[config.mk]
export PLATFORM = ihp-sg13g2
export DESIGN_NAME = easy6502_io_map
export DESIGN_NICKNAME = d
export VERILOG_FILES = /design/src/rtl/easy6502_io_map.sv
export SDC_FILE = /design/constraint.sdc
export NUM_CORES = 1
export LEC_CHECK = 0
export BUFFER_PORTS_ARGS = -buffer_cell sg13g2_buf_2
export CAP_MARGIN = 40
export CELL_PAD_IN_SITES_DETAIL_PLACEMENT = 0
export CELL_PAD_IN_SITES_GLOBAL_PLACEMENT = 1
export CORE_MARGIN = 20
export CORE_UTILIZATION = 43
export DETAILED_ROUTE_END_ITERATION = 16
export PLACE_DENSITY = 0.77
export SYNTH_ARGS = -nofsm -noshare
export SYNTH_HDL_FRONTEND = slang
export SYNTH_SLANG_ARGS = --single-unit
[constraint.sdc]
create_clock -name clk -period 1.29 [get_ports clk]
set_input_delay 0.129 -clock clk [delete_from_list [all_inputs] [get_ports clk]]
set_output_delay 0.129 -clock clk [all_outputs]
set_load 0.01 [all_outputs]
[src/rtl/easy6502_io_map.sv]
// easy6502-style memory-mapped I/O in front of the CPU data input:
// $FD frame counter, $FE pseudo-random byte, $FF last key byte, else RAM data.
module easy6502_io_map #(
  parameter logic [15:0] SEED             = 16'hACE1,
  parameter bit          VSYNC_ACTIVE_LOW = 1'b1
) (
  input  logic        clk,
  input  logic        reset,
  input  logic [15:0] cpu_address,
  input  logic        cpu_write_en,
  input  logic [7:0]  cpu_wdata,
  input  logic        cpu_ready,
  input  logic [7:0]  ram_rdata,
  input  logic        key_valid,
  input  logic [7:0]  key_data,
  input  logic        vsync,
  output logic [7:0]  cpu_rdata
);

  // A zero seed would lock the LFSR at zero forever.
  localparam logic [15:0] LFSR_INIT  = (SEED == 16'h0000) ? 16'hACE1 : SEED;
  localparam logic [15:0] LFSR_TAPS  = 16'hB400;
  localparam logic        VSYNC_IDLE = VSYNC_ACTIVE_LOW;

  typedef enum logic [1:0] {
    SEL_NONE = 2'd0,
    SEL_FD   = 2'd1,
    SEL_FE   = 2'd2,
    SEL_FF   = 2'd3
  } sel_t;

  sel_t        sel_q;
  sel_t        sel_d;
  logic [7:0]  io_q;
  logic [7:0]  io_d;
  logic [15:0] lfsr;
  logic [15:0] lfsr_next;
  logic [7:0]  key_q;
  logic [7:0]  frame_q;
  logic        vsync_d;
  logic        vsync_now_active;
  logic        vsync_was_active;
  logic        tick;
  logic        cpu_wr;
  logic        wr_fd;
  logic        wr_ff;

  always_comb begin
    sel_d = SEL_NONE;
    case (cpu_address)
      16'h00FD: sel_d = SEL_FD;
      16'h00FE: sel_d = SEL_FE;
      16'h00FF: sel_d = SEL_FF;
      default:  sel_d = SEL_NONE;
    endcase
  end

  always_comb begin
    io_d = 8'h00;
    case (sel_d)
      SEL_FD:  io_d = frame_q;
      SEL_FE:  io_d = lfsr[7:0];
      SEL_FF:  io_d = key_q;
      default: io_d = 8'h00;
    endcase
  end

  assign lfsr_next        = (lfsr >> 1) ^ (lfsr[0] ? LFSR_TAPS : 16'h0000);
  assign vsync_now_active = (vsync != VSYNC_IDLE);
  assign vsync_was_active = (vsync_d != VSYNC_IDLE);
  assign tick             = vsync_now_active && !vsync_was_active;
  assign cpu_wr           = cpu_write_en && cpu_ready;
  assign wr_fd            = cpu_wr && (cpu_address == 16'h00FD);
  assign wr_ff            = cpu_wr && (cpu_address == 16'h00FF);

  // cpu_ready acts as a capture enable: while it is low sel_q/io_q hold so
  // DI stays stable through a stall; the LFSR, key and frame logic keep running.
  always_ff @(posedge clk or negedge reset) begin
    if (!reset) begin
      sel_q   <= SEL_NONE;
      io_q    <= 8'h00;
      lfsr    <= LFSR_INIT;
      key_q   <= 8'h00;
      frame_q <= 8'h00;
      vsync_d <= VSYNC_IDLE;
    end else begin
      if (cpu_ready) begin
        sel_q <= sel_d;
        io_q  <= io_d;
      end
      lfsr    <= lfsr_next;
      vsync_d <= vsync;
      if (key_valid) begin
        key_q <= key_data;
      end else if (wr_ff) begin
        key_q <= cpu_wdata;
      end
      if (wr_fd) begin
        frame_q <= 8'h00;
      end else if (tick) begin
        frame_q <= frame_q + 8'd1;
      end
    end
  end

  assign cpu_rdata = (sel_q == SEL_NONE) ? ram_rdata : io_q;

endmodule
==> impl_metrics.json, run 1 <==
{
  "netlist_area_um2": 4010,
  "start_kind": "flip-flop",
  "holdWs_ns": 0.0213,
  "postSynthCellCount": 229,
  "drv_fanout": 0,
  "seq_area_frac_synth_pct": 52.6,
  "coreArea_um2": 8710,
  "totalWireLength_um": 7630,
  "final_core_utilization_pct": 54.3,
  "finalCriticalPeriod_ns": 1.08,
  "status": "complete, no violations",
  "timing.rr.start": "frame_q[0]$_DFFE_PN0P_",
  "grt_pass1_vias": 1875,
  "clock_sinks": 43,
  "drt_first_pass_iters": 4,
  "grt_max_degree": 9,
  "synth_top_area_share_pct": 52.6,
  "cp_data_required_time_ns": 1.16,
  "grt_overflow": 0,
  "r2r_cells": 4,
  "start_util_pct": 46.0,
  "grt_pass1_wl_um": 11600,
  "crit_fanout": 8,
  "antenna_found_initial": 0,
  "net-switching-power_mw": 0.521,
  "port_buffers": 53,
  "taps": 0,
  "num_antenna_cells": 0,
  "drtIter0Drc": 64,
  "cts_tree": "built",
  "synth_area_per_cell_um2": 17.5,
  "layout_common_cells": "buf_2 (57), dfrbpq_1 (43), nand4_1 (26)",
  "cts_hold_buffers": 0,
  "drive_gt1_share_pct": 23.1,
  "grt_util_metal3_pct": 10.0,
  "yosys.area.top_type": "dfrbpq_1",
  "synth_cell_type_count": 27,
  "fin_area_um2": 4730,
  "fillerInstances": 507,
  "grt-busiest-layer": "Metal2",
  "ir_drop_v": 0.00683,
  "relSlewSlack_pct": 86.0,
  "track_usage_pct": 5.83,
  "postRouteAntennaNets": 0,
  "metal4_usage_pct": 0,
  "min_to": "vsync_d$_DFF_PN1_",
  "endpoint_kind": "output pin",
  "cap_violations": 0,
  "clock_latency_ns": 0.23,
  "drv_slew": 0,
  "max_freq_mhz": 924,
  "post-place-ws_ns": 0.151,
  "min_path_cells": 2,
  "syn_nets": 275,
  "r2r_end": "frame_q[7]$_DFFE_PN0P_",
  "cts_buffers": 9,
  "power-per-cell-area_nw_per_um2": 603,
  "cts_buffer_depth": 2,
  "htreeDepth": 3,
  "place.gp.congestion": 0.523,
  "p_int_mw": 2.33,
  "seq_power_share_pct": 69.3,
  "areaGrowthSynthToFinish_pct": 18.0,
  "pin_count": 54,
  "vias": 1817,
  "wl_per_cell_um": 24.8,
  "fin_setup_tns_ns": 0,
  "postCtsSetupRepairBufs": 0,
  "reg2reg_slack_ns": 0.36,
  "hold_path.class": "input pin to flip-flop",
  "final.setup.worst_slack_ns": 0.208,
  "via_per_inst": 5.90,
  "nets": 351,
  "path_class": "flip-flop to output pin",
  "synthTopCellsByArea": "dfrbpq_1 (53%), nand4_1 (7.1%), mux2_1 (5.4%)",
  "fp.dieArea_um2": 18600,
  "cp.arrival_ns": 0.95,
  "worstMarginPinSlew_ns": 0.351,
  "p_comb_share_pct": 10.8,
  "fp-row-count": 24,
  "die_y_um": 137,
  "path_clk_slew_ns": 0.05,
  "drcViolationCount": 0,
  "leakage_nw": 270,
  "swShare_pct": 18.3,
  "final_common_cell": "buf_2",
  "rsz0062_at_grt": "false",
  "final-setup-viol-count": 0,
  "timing.final.hold_violations": 0,
  "fp.dieW_um": 137,
  "yosysWarnings": 1,
  "ctsResizeCount": 0,
  "clock_skew_ns": 0.00328,
  "finalCritPeriodShare_pct": 83.9,
  "clockRootBuffer": "buf_4",
  "startpoint": "sel_q[0]$_DFFE_PN0P_",
  "clkPwrFrac_pct": 19.9,
  "min_from": "vsync",
  "ys_ff_latch": 43,
  "hpwl_um": 6050,
  "placed_area_um2": 4570,
  "metal2_usage_pct": 13.7
}
area by class of cell:
type	instances	area [um^2]	share of cell area, %
Clock inverter	5	27.2	0.575
Timing Repair Buffer	80	684	14.5
Clock buffer	9	131	2.76
Multi-Input combinational cell	158	1710	36.2
Sequential cell	43	2110	44.5
Inverter	13	70.8	1.50
power by group through the flow:
stage / clock, mW / combinational [mW] / sequential, mW
final: 0.567 / 0.308 / 1.98
after global routing: 0.633 / 0.341 / 1.99
after CTS: 0.586 / 0.308 / 1.98
after detailed placement: 0 / 0.307 / 2.00
after global placement: 0 / 0.305 / 2.00
after floorplan: 0 / 0.195 / 1.97
metal layers:
metal	part of all wire [%]	routed length [um]
Metal2	50	3850
Metal3	48	3690
Metal4	1.2	89
Metal5	0	0
cells in the mapped netlist (all sizes together):
| cell | n |
|---|---|
| dfrbpq | 43 |
| nand4 | 26 |
| nand3 | 20 |
| nor2b | 18 |
| buf | 15 |
| o21ai | 15 |
| inv | 13 |
| nand2b | 13 |
| mux2 | 12 |
| nor2 | 11 |
| a22oi | 8 |
| xnor2 | 7 |
| nor4 | 6 |
| nand2 | 5 |
| nor3 | 4 |
| xor2 | 3 |
| and2 | 2 |
| and3 | 2 |
| or4 | 2 |
| a21oi | 1 |
| and4 | 1 |
| or2 | 1 |
| or3 | 1 |
kinds of logic after synthesis:
family	synth area share (%)
xor+xnor	3.62
simple gates	27.8
buf+inv	4.75
compound gates	5.79
flops	52.6
mux	5.43
state kept, by name, summed over array words and instances (netlist names):
signal   flops
frame_q      8
key_q        8
vsync_d      1
lfsr        16
io_q         8
sel_q        2
metrics by stage:
| stage | total power, mW | std cells |
|---|---|---|
| after floorplan | 2.16 | 229 |
| after global placement | 2.30 | 294 |
| after detailed placement | 2.31 | 294 |
| after CTS | 2.87 | 308 |
| after global routing | 2.96 | 308 |
| final | 2.85 | 308 |
critical path, cell delays in order, from the launching register on:
cell and delay [ns]:
dfrbpq_1 0.18, nor2_1 0.06, buf_1 0.20, mux2_1 0.21, buf_2 0.08
worst max path at each step:
| stage | to | slack, ns | depth (start not counted) |
|---|---|---|---|
| 2_1_floorplan | frame_q[0]$_DFFE_PN0P_ | 0.31 | 5 |
| 3_3_place_gp | key_q[7]$_DFFE_PN0P_ | 0.14 | 6 |
| 3_5_place_dp | key_q[7]$_DFFE_PN0P_ | 0.15 | 6 |
| 4_1_cts | cpu_rdata[3] | 0.18 | 4 |
| 5_1_grt | cpu_rdata[6] | 0.12 | 4 |
| 6_report | cpu_rdata[3] | 0.21 | 4 |
Note: power is estimated with default switching activity, not from simulation.
==> inputs of run 2 (changes only) <==
CORE_UTILIZATION = 39   (was 43)
PLACE_DENSITY = 0.73   (was 0.77)
clock period = 0.9 ns   (was 1.29 ns; I/O delays follow)
==> run 2 against run 1 <==
Effect of this change:
- the run now ends with negative setup slack unresolved
- power grew 46%
- combinational power increased by 82%
- sequential share of layout area is 3.5 points lower
- critical path depth is the same
- count of clock-buffer cells in the layout unchanged
- clock skew grew 0.0028 ns
- via count up 6.8%
- first-iteration DRC count increased by 42%
- register-to-register slack worse by 0.29 ns
- highest routed layer unchanged
==> impl_metrics.json, run 2 (same netlist as run 1, synthesis figures left out) <==
{
  "largest_reg_flops": 16,
  "drive_gt1_share_pct": 27.3,
  "violations": "negative setup slack",
  "fp.dieW_um": 141,
  "regMostFlops": "lfsr",
  "hold_path.class": "input pin to flip-flop",
  "drt_first_pass_iters": 4,
  "critical-path-top-delay-family": "flip-flops",
  "htreeDepth": 3,
  "port_buffers": 53,
  "crit_buf_inv": 2,
  "grt_max_degree": 9,
  "final-setup-viol-count": 8,
  "ir_drop_v": 0.0107,
  "fp.dieArea_um2": 20000,
  "holdWs_ns": 0.0765,
  "swShare_pct": 18.5,
  "cts_buffers": 9,
  "fillerInstances": 587,
  "start_util_pct": 40.5,
  "track_usage_pct": 5.59,
  "clkPwrFrac_pct": 19.6,
  "num_antenna_cells": 0,
  "pin_count": 54,
  "drv_fanout": 0,
  "net-switching-power_mw": 0.771,
  "reg2reg_slack_ns": 0.07,
  "grt_overflow": 0,
  "slowest_delay_ns": 0.19,
  "clock_skew_ns": 0.00608,
  "die_y_um": 141,
  "fp-row-count": 26,
  "worstPathCellList": "nor2_2 -> buf_8 -> mux2_1 -> buf_2",
  "worstMarginPinSlew_ns": 0.218,
  "areaGrowthSynthToFinish_pct": 28.4,
  "drcViolationCount": 0,
  "max_freq_mhz": 1100,
  "min_path_cells": 3,
  "cts_tree": "built",
  "nets": 376,
  "finalCritPeriodShare_pct": 101,
  "final.setup.worst_slack_ns": -0.00750,
  "relSlewSlack_pct": 91.3,
  "antenna_found_initial": 0,
  "crit_path_top_delay_cell": "dfrbpq_2",
  "fin_setup_tns_ns": -0.0463,
  "place.gp.congestion": 0.519,
  "cts_buffer_depth": 2,
  "power-per-cell-area_nw_per_um2": 810,
  "leakage_nw": 325,
  "seq_power_share_pct": 66.9,
  "final_common_cell": "buf_2",
  "path_class": "flip-flop to output pin",
  "cap_violations": 0,
  "drv_slew": 0,
  "via_per_inst": 5.83,
  "coreArea_um2": 9910,
  "drtIter0Drc": 91,
  "clock_latency_ns": 0.23,
  "layout_common_cells": "buf_2 (60), dfrbpq_1 (41), buf_1 (33)",
  "crit_fanout": 8,
  "grt_pass1_wl_um": 12300,
  "rsz0062_at_grt": "true",
  "totalPowerFinal_mw": 4.17,
  "postRouteAntennaNets": 0,
  "timing.final.hold_violations": 0,
  "hpwl_um": 6330,
  "p_comb_share_pct": 13.5,
  "p_int_mw": 3.40,
  "endpoint_kind": "output pin",
  "grt_pass1_vias": 2064,
  "cp_data_required_time_ns": 0.81,
  "clockRootBuffer": "buf_4",
  "clock_sinks": 43,
  "totalWireLength_um": 7950,
  "wl_per_cell_um": 23.9,
  "path_clk_slew_ns": 0.05,
  "status": "finished with violations",
  "cp.arrival_ns": 0.82,
  "start_kind": "flip-flop",
  "r2r_cells": 4,
  "vias": 1941,
  "worst-path-stages": 4,
  "taps": 0,
  "finalCriticalPeriod_ns": 0.908
}
## run 2: cell count changes in the layout (fill, tap and decap cells not counted)
| cell | change |
|---|---|
| nor2_2 | +1 |
| nor4_1 | -1 |
| buf_8 | +9 |
| dfrbpq_2 | +2 |
| nand2b_1 | -2 |
| buf_16 | +1 |
| nor4_2 | +1 |
| buf_2 | +3 |
| nor2_1 | -1 |
| dlygate4sd3_1 | +1 |
| dfrbpq_1 | -2 |
| nand2b_2 | +2 |
| buf_1 | +10 |
| buf_4 | +1 |
## run 2: worst paths after layout
kind	from	end
setup / recovery	sel_q[0]$_DFFE_PN0P_	cpu_rdata[3]
hold / removal	key_data[1]	key_q[1]$_DFFE_PN0P_
setup reg to reg	frame_q[2]$_DFFE_PN0P_	frame_q[6]$_DFFE_PN0P_
hold reg to reg	lfsr[9]$_DFF_PN0_	lfsr[8]$_DFF_PN0_
max in group asynchronous	reset	io_q[7]$_DFFE_PN0P_
min in group asynchronous	reset	io_q[1]$_DFFE_PN0P_
## run 2: per-layer routing
| metal | global-route usage [%] | vias to the layer above | wire, um | part of all wire, % |
|---|---|---|---|---|
| Metal5 | 0 | - | 0 | 0 |
| Metal1 | - | 1055 | - | - |
| Metal3 | 9.17 | 31 | 3660 | 46 |
| Metal2 | 13.8 | 855 | 4130 | 52 |
| Metal4 | 0 | 0 | 154 | 1.9 |
## run 2: repair_timing
item,in CTS,in global routing
hold buffers,1,0
setup buffers,1,1
endpoints found under the setup margin,8,10
gates cloned,0,0
endpoints found under the hold margin,1,0
resized for setup,5,3
pin swaps,1,1
## run 2: worst reg2reg max path, stage delays in order, from the launching register on
cell and delay [ns]:
dfrbpq_1 0.23, nand4_1 0.18, nor3_1 0.14, xnor2_1 0.12, nor2_1 0.05
## run 2: area by class of cell
type                    count  area (um^2)  share of cell area, %
inverters                  13         70.8                   1.37
flip-flops and latches     43         2110                   41.0
repair buffers            105         1070                   20.8
clock buffers               9          131                   2.54
multi-input cells         158         1740                   33.7
clock inverters             5         27.2                  0.529
## run 2: stage by stage
stage	area (um^2)	instances	setup WS (ns)	utilization, %
after global routing	5150	333	-0.0743	52.0
after floorplan	4010	229	-0.0376	-
final	5150	333	-0.00750	52.0
after detailed placement	4920	316	-0.139	49.6
after global placement	4920	316	-0.117	49.6
after CTS	5120	332	-0.0240	51.7
## run 2: power groups by stage
stage	Combinational [mW]	Sequential [mW]	Clock, mW
detailed placement	0.554	2.82	0
floorplan	0.280	2.82	0
finish	0.562	2.79	0.818
global placement	0.548	2.81	0
global route	0.630	2.81	0.908
CTS	0.565	2.79	0.838
==> inputs of run 3 (changes only) <==
BUFFER_PORTS_ARGS = -buffer_cell sg13g2_buf_4   (was -buffer_cell sg13g2_buf_2)
==> run 3 against run 2 <==
Effect of this change:
- clock power is 1% higher
- sequential cell count stayed put
- sequential share of layout area is 1.6 points lower
- highest routed layer unchanged
- the flow still finishes with violations (negative setup slack)
- register-to-register slack worse by 0.04 ns
- routed wire length is 3.5% higher
==> impl_metrics.json, run 3 (same netlist as run 1, synthesis figures left out) <==
{
  "status": "finished with violations",
  "violations": "negative setup slack",
  "startpoint": "sel_q[0]$_DFFE_PN0P_",
  "grt_pass1_wl_um": 12900,
  "power-per-cell-area_nw_per_um2": 791,
  "taps": 0,
  "antenna_found_initial": 0,
  "wl_per_cell_um": 24.8,
  "worstMarginPinSlew_ns": 0.215,
  "cap_violations": 0,
  "critical-path-top-delay-family": "flip-flops",
  "fin_area_um2": 5350,
  "max_freq_mhz": 1090,
  "drv_fanout": 0,
  "rsz0062_at_grt": "true",
  "reg2reg_slack_ns": 0.03,
  "vias": 1931,
  "coreArea_um2": 9910,
  "postRouteAntennaNets": 0,
  "crit_buf_inv": 2,
  "final.setup.worst_slack_ns": -0.0156,
  "clock_skew_ns": 0.00776,
  "crit_path_top_delay_cell": "dfrbpq_1",
  "fp.dieArea_um2": 20000,
  "pin_count": 54,
  "crit_fanout": 8,
  "fp.dieW_um": 141,
  "final-setup-viol-count": 8,
  "clock_latency_ns": 0.23,
  "placed_area_um2": 5110,
  "post-place-ws_ns": -0.119,
  "grt_pass1_vias": 2086,
  "start_util_pct": 40.5,
  "start_kind": "flip-flop",
  "drv_slew": 0,
  "hpwl_um": 6530,
  "final_common_cell": "buf_4",
  "timing.final.hold_violations": 0,
  "drtIter0Drc": 82,
  "cts_buffer_depth": 2,
  "port_buffers": 53,
  "drive_gt1_share_pct": 26.2,
  "ir_drop_v": 0.00840,
  "endpoint_kind": "output pin",
  "grt_max_degree": 9,
  "regMostFlops": "lfsr",
  "via_per_inst": 5.82,
  "worstPathCellList": "nor2_2 -> buf_8 -> mux2_1 -> buf_4",
  "r2r_end": "frame_q[7]$_DFFE_PN0P_",
  "nets": 375,
  "r2r_cells": 5,
  "totalWireLength_um": 8220,
  "relSlewSlack_pct": 91.4,
  "clockRootBuffer": "buf_4",
  "place.gp.congestion": 0.521,
  "path_clk_slew_ns": 0.05,
  "clock_sinks": 43,
  "drt_first_pass_iters": 4,
  "drcViolationCount": 0,
  "cp.arrival_ns": 0.83,
  "crit_end": "cpu_rdata[1]",
  "worst-path-stages": 4,
  "cts_tree": "built",
  "path_class": "flip-flop to output pin",
  "finalCritPeriodShare_pct": 102,
  "largest_reg_flops": 16,
  "layout_common_cells": "buf_4 (63), dfrbpq_1 (42), buf_1 (36)",
  "cp_data_required_time_ns": 0.81,
  "timing.rr.start": "frame_q[2]$_DFFE_PN0P_",
  "hold_path.class": "input pin to flip-flop",
  "htreeDepth": 3,
  "die_y_um": 141,
  "track_usage_pct": 5.88,
  "fp-row-count": 26,
  "areaGrowthSynthToFinish_pct": 33.5,
  "cts_buffers": 9,
  "grt_overflow": 0,
  "leakage_nw": 314,
  "slowest_delay_ns": 0.19,
  "finalCriticalPeriod_ns": 0.916,
  "num_antenna_cells": 0
}
run 3: changes by cell type in the layout (fill, tap and decap cells not counted), sizes merged:
cell	delta
buf	-1
run 3: worst min-delay path, stage by stage:
cell and delay [ns]:
buf_4 0.06, a22oi_1 0.06, nand3_1 0.04
run 3: report_power, final:
group          total (mW)  internal (mW)  switching (mW)
clock network       0.827          0.384           0.442
logic               0.604          0.335           0.268
registers            2.80           2.72          0.0784
total                4.23           3.44           0.789
run 3: final cells by class:
type,count,area (um^2)
Fill cell,590,4560
Clock inverter,5,27.2
Inverter,13,70.8
Multi-Input combinational cell,158,1740
Timing Repair Buffer,104,1270
Sequential cell,43,2110
Clock buffer,9,131
run 3: timing repair:
item                                    in CTS  in global routing
pin swaps                                    1                  1
setup buffers                                2                  1
gates resized for setup                      3                  5
hold buffers                                 1                  0
hold endpoints to repair                     1                  0
endpoints found under the setup margin       8                 12
run 3: worst min path at each step:
stage,from,end,depth (start not counted)
6_report,key_data[6],key_q[6]$_DFFE_PN0P_,3
5_1_grt,key_data[4],key_q[4]$_DFFE_PN0P_,3
3_5_place_dp,lfsr[9]$_DFF_PN0_,lfsr[8]$_DFF_PN0_,0
2_1_floorplan,vsync,vsync_d$_DFF_PN1_,1
4_1_cts,key_data[6],key_q[6]$_DFFE_PN0P_,3
3_3_place_gp,lfsr[9]$_DFF_PN0_,lfsr[8]$_DFF_PN0_,0
run 3: layer usage:
metal   wire (um)  vias up  global-route usage, %  share of wire [%]
Metal5          0        -                      0                  0
Metal4        186        0                      0                2.3
Metal3       3910       24                   9.79                 48
Metal2       4130      855                   14.2                 50
Metal1          -     1052                      -                  -
run 3: per-stage QoR:
stage	TNS, ns	hold WS (ns)	utilization [%]	instances	total power, mW
floorplan	-0.274	0.141	-	229	3.10
global placement	-1.78	0.185	51.6	314	3.40
detailed placement	-2.12	0.184	51.6	314	3.41
CTS	-0.208	0.0717	53.7	331	4.23
global route	-0.583	0.0760	54.0	332	4.40
finish	-0.0682	0.0847	54.0	332	4.23
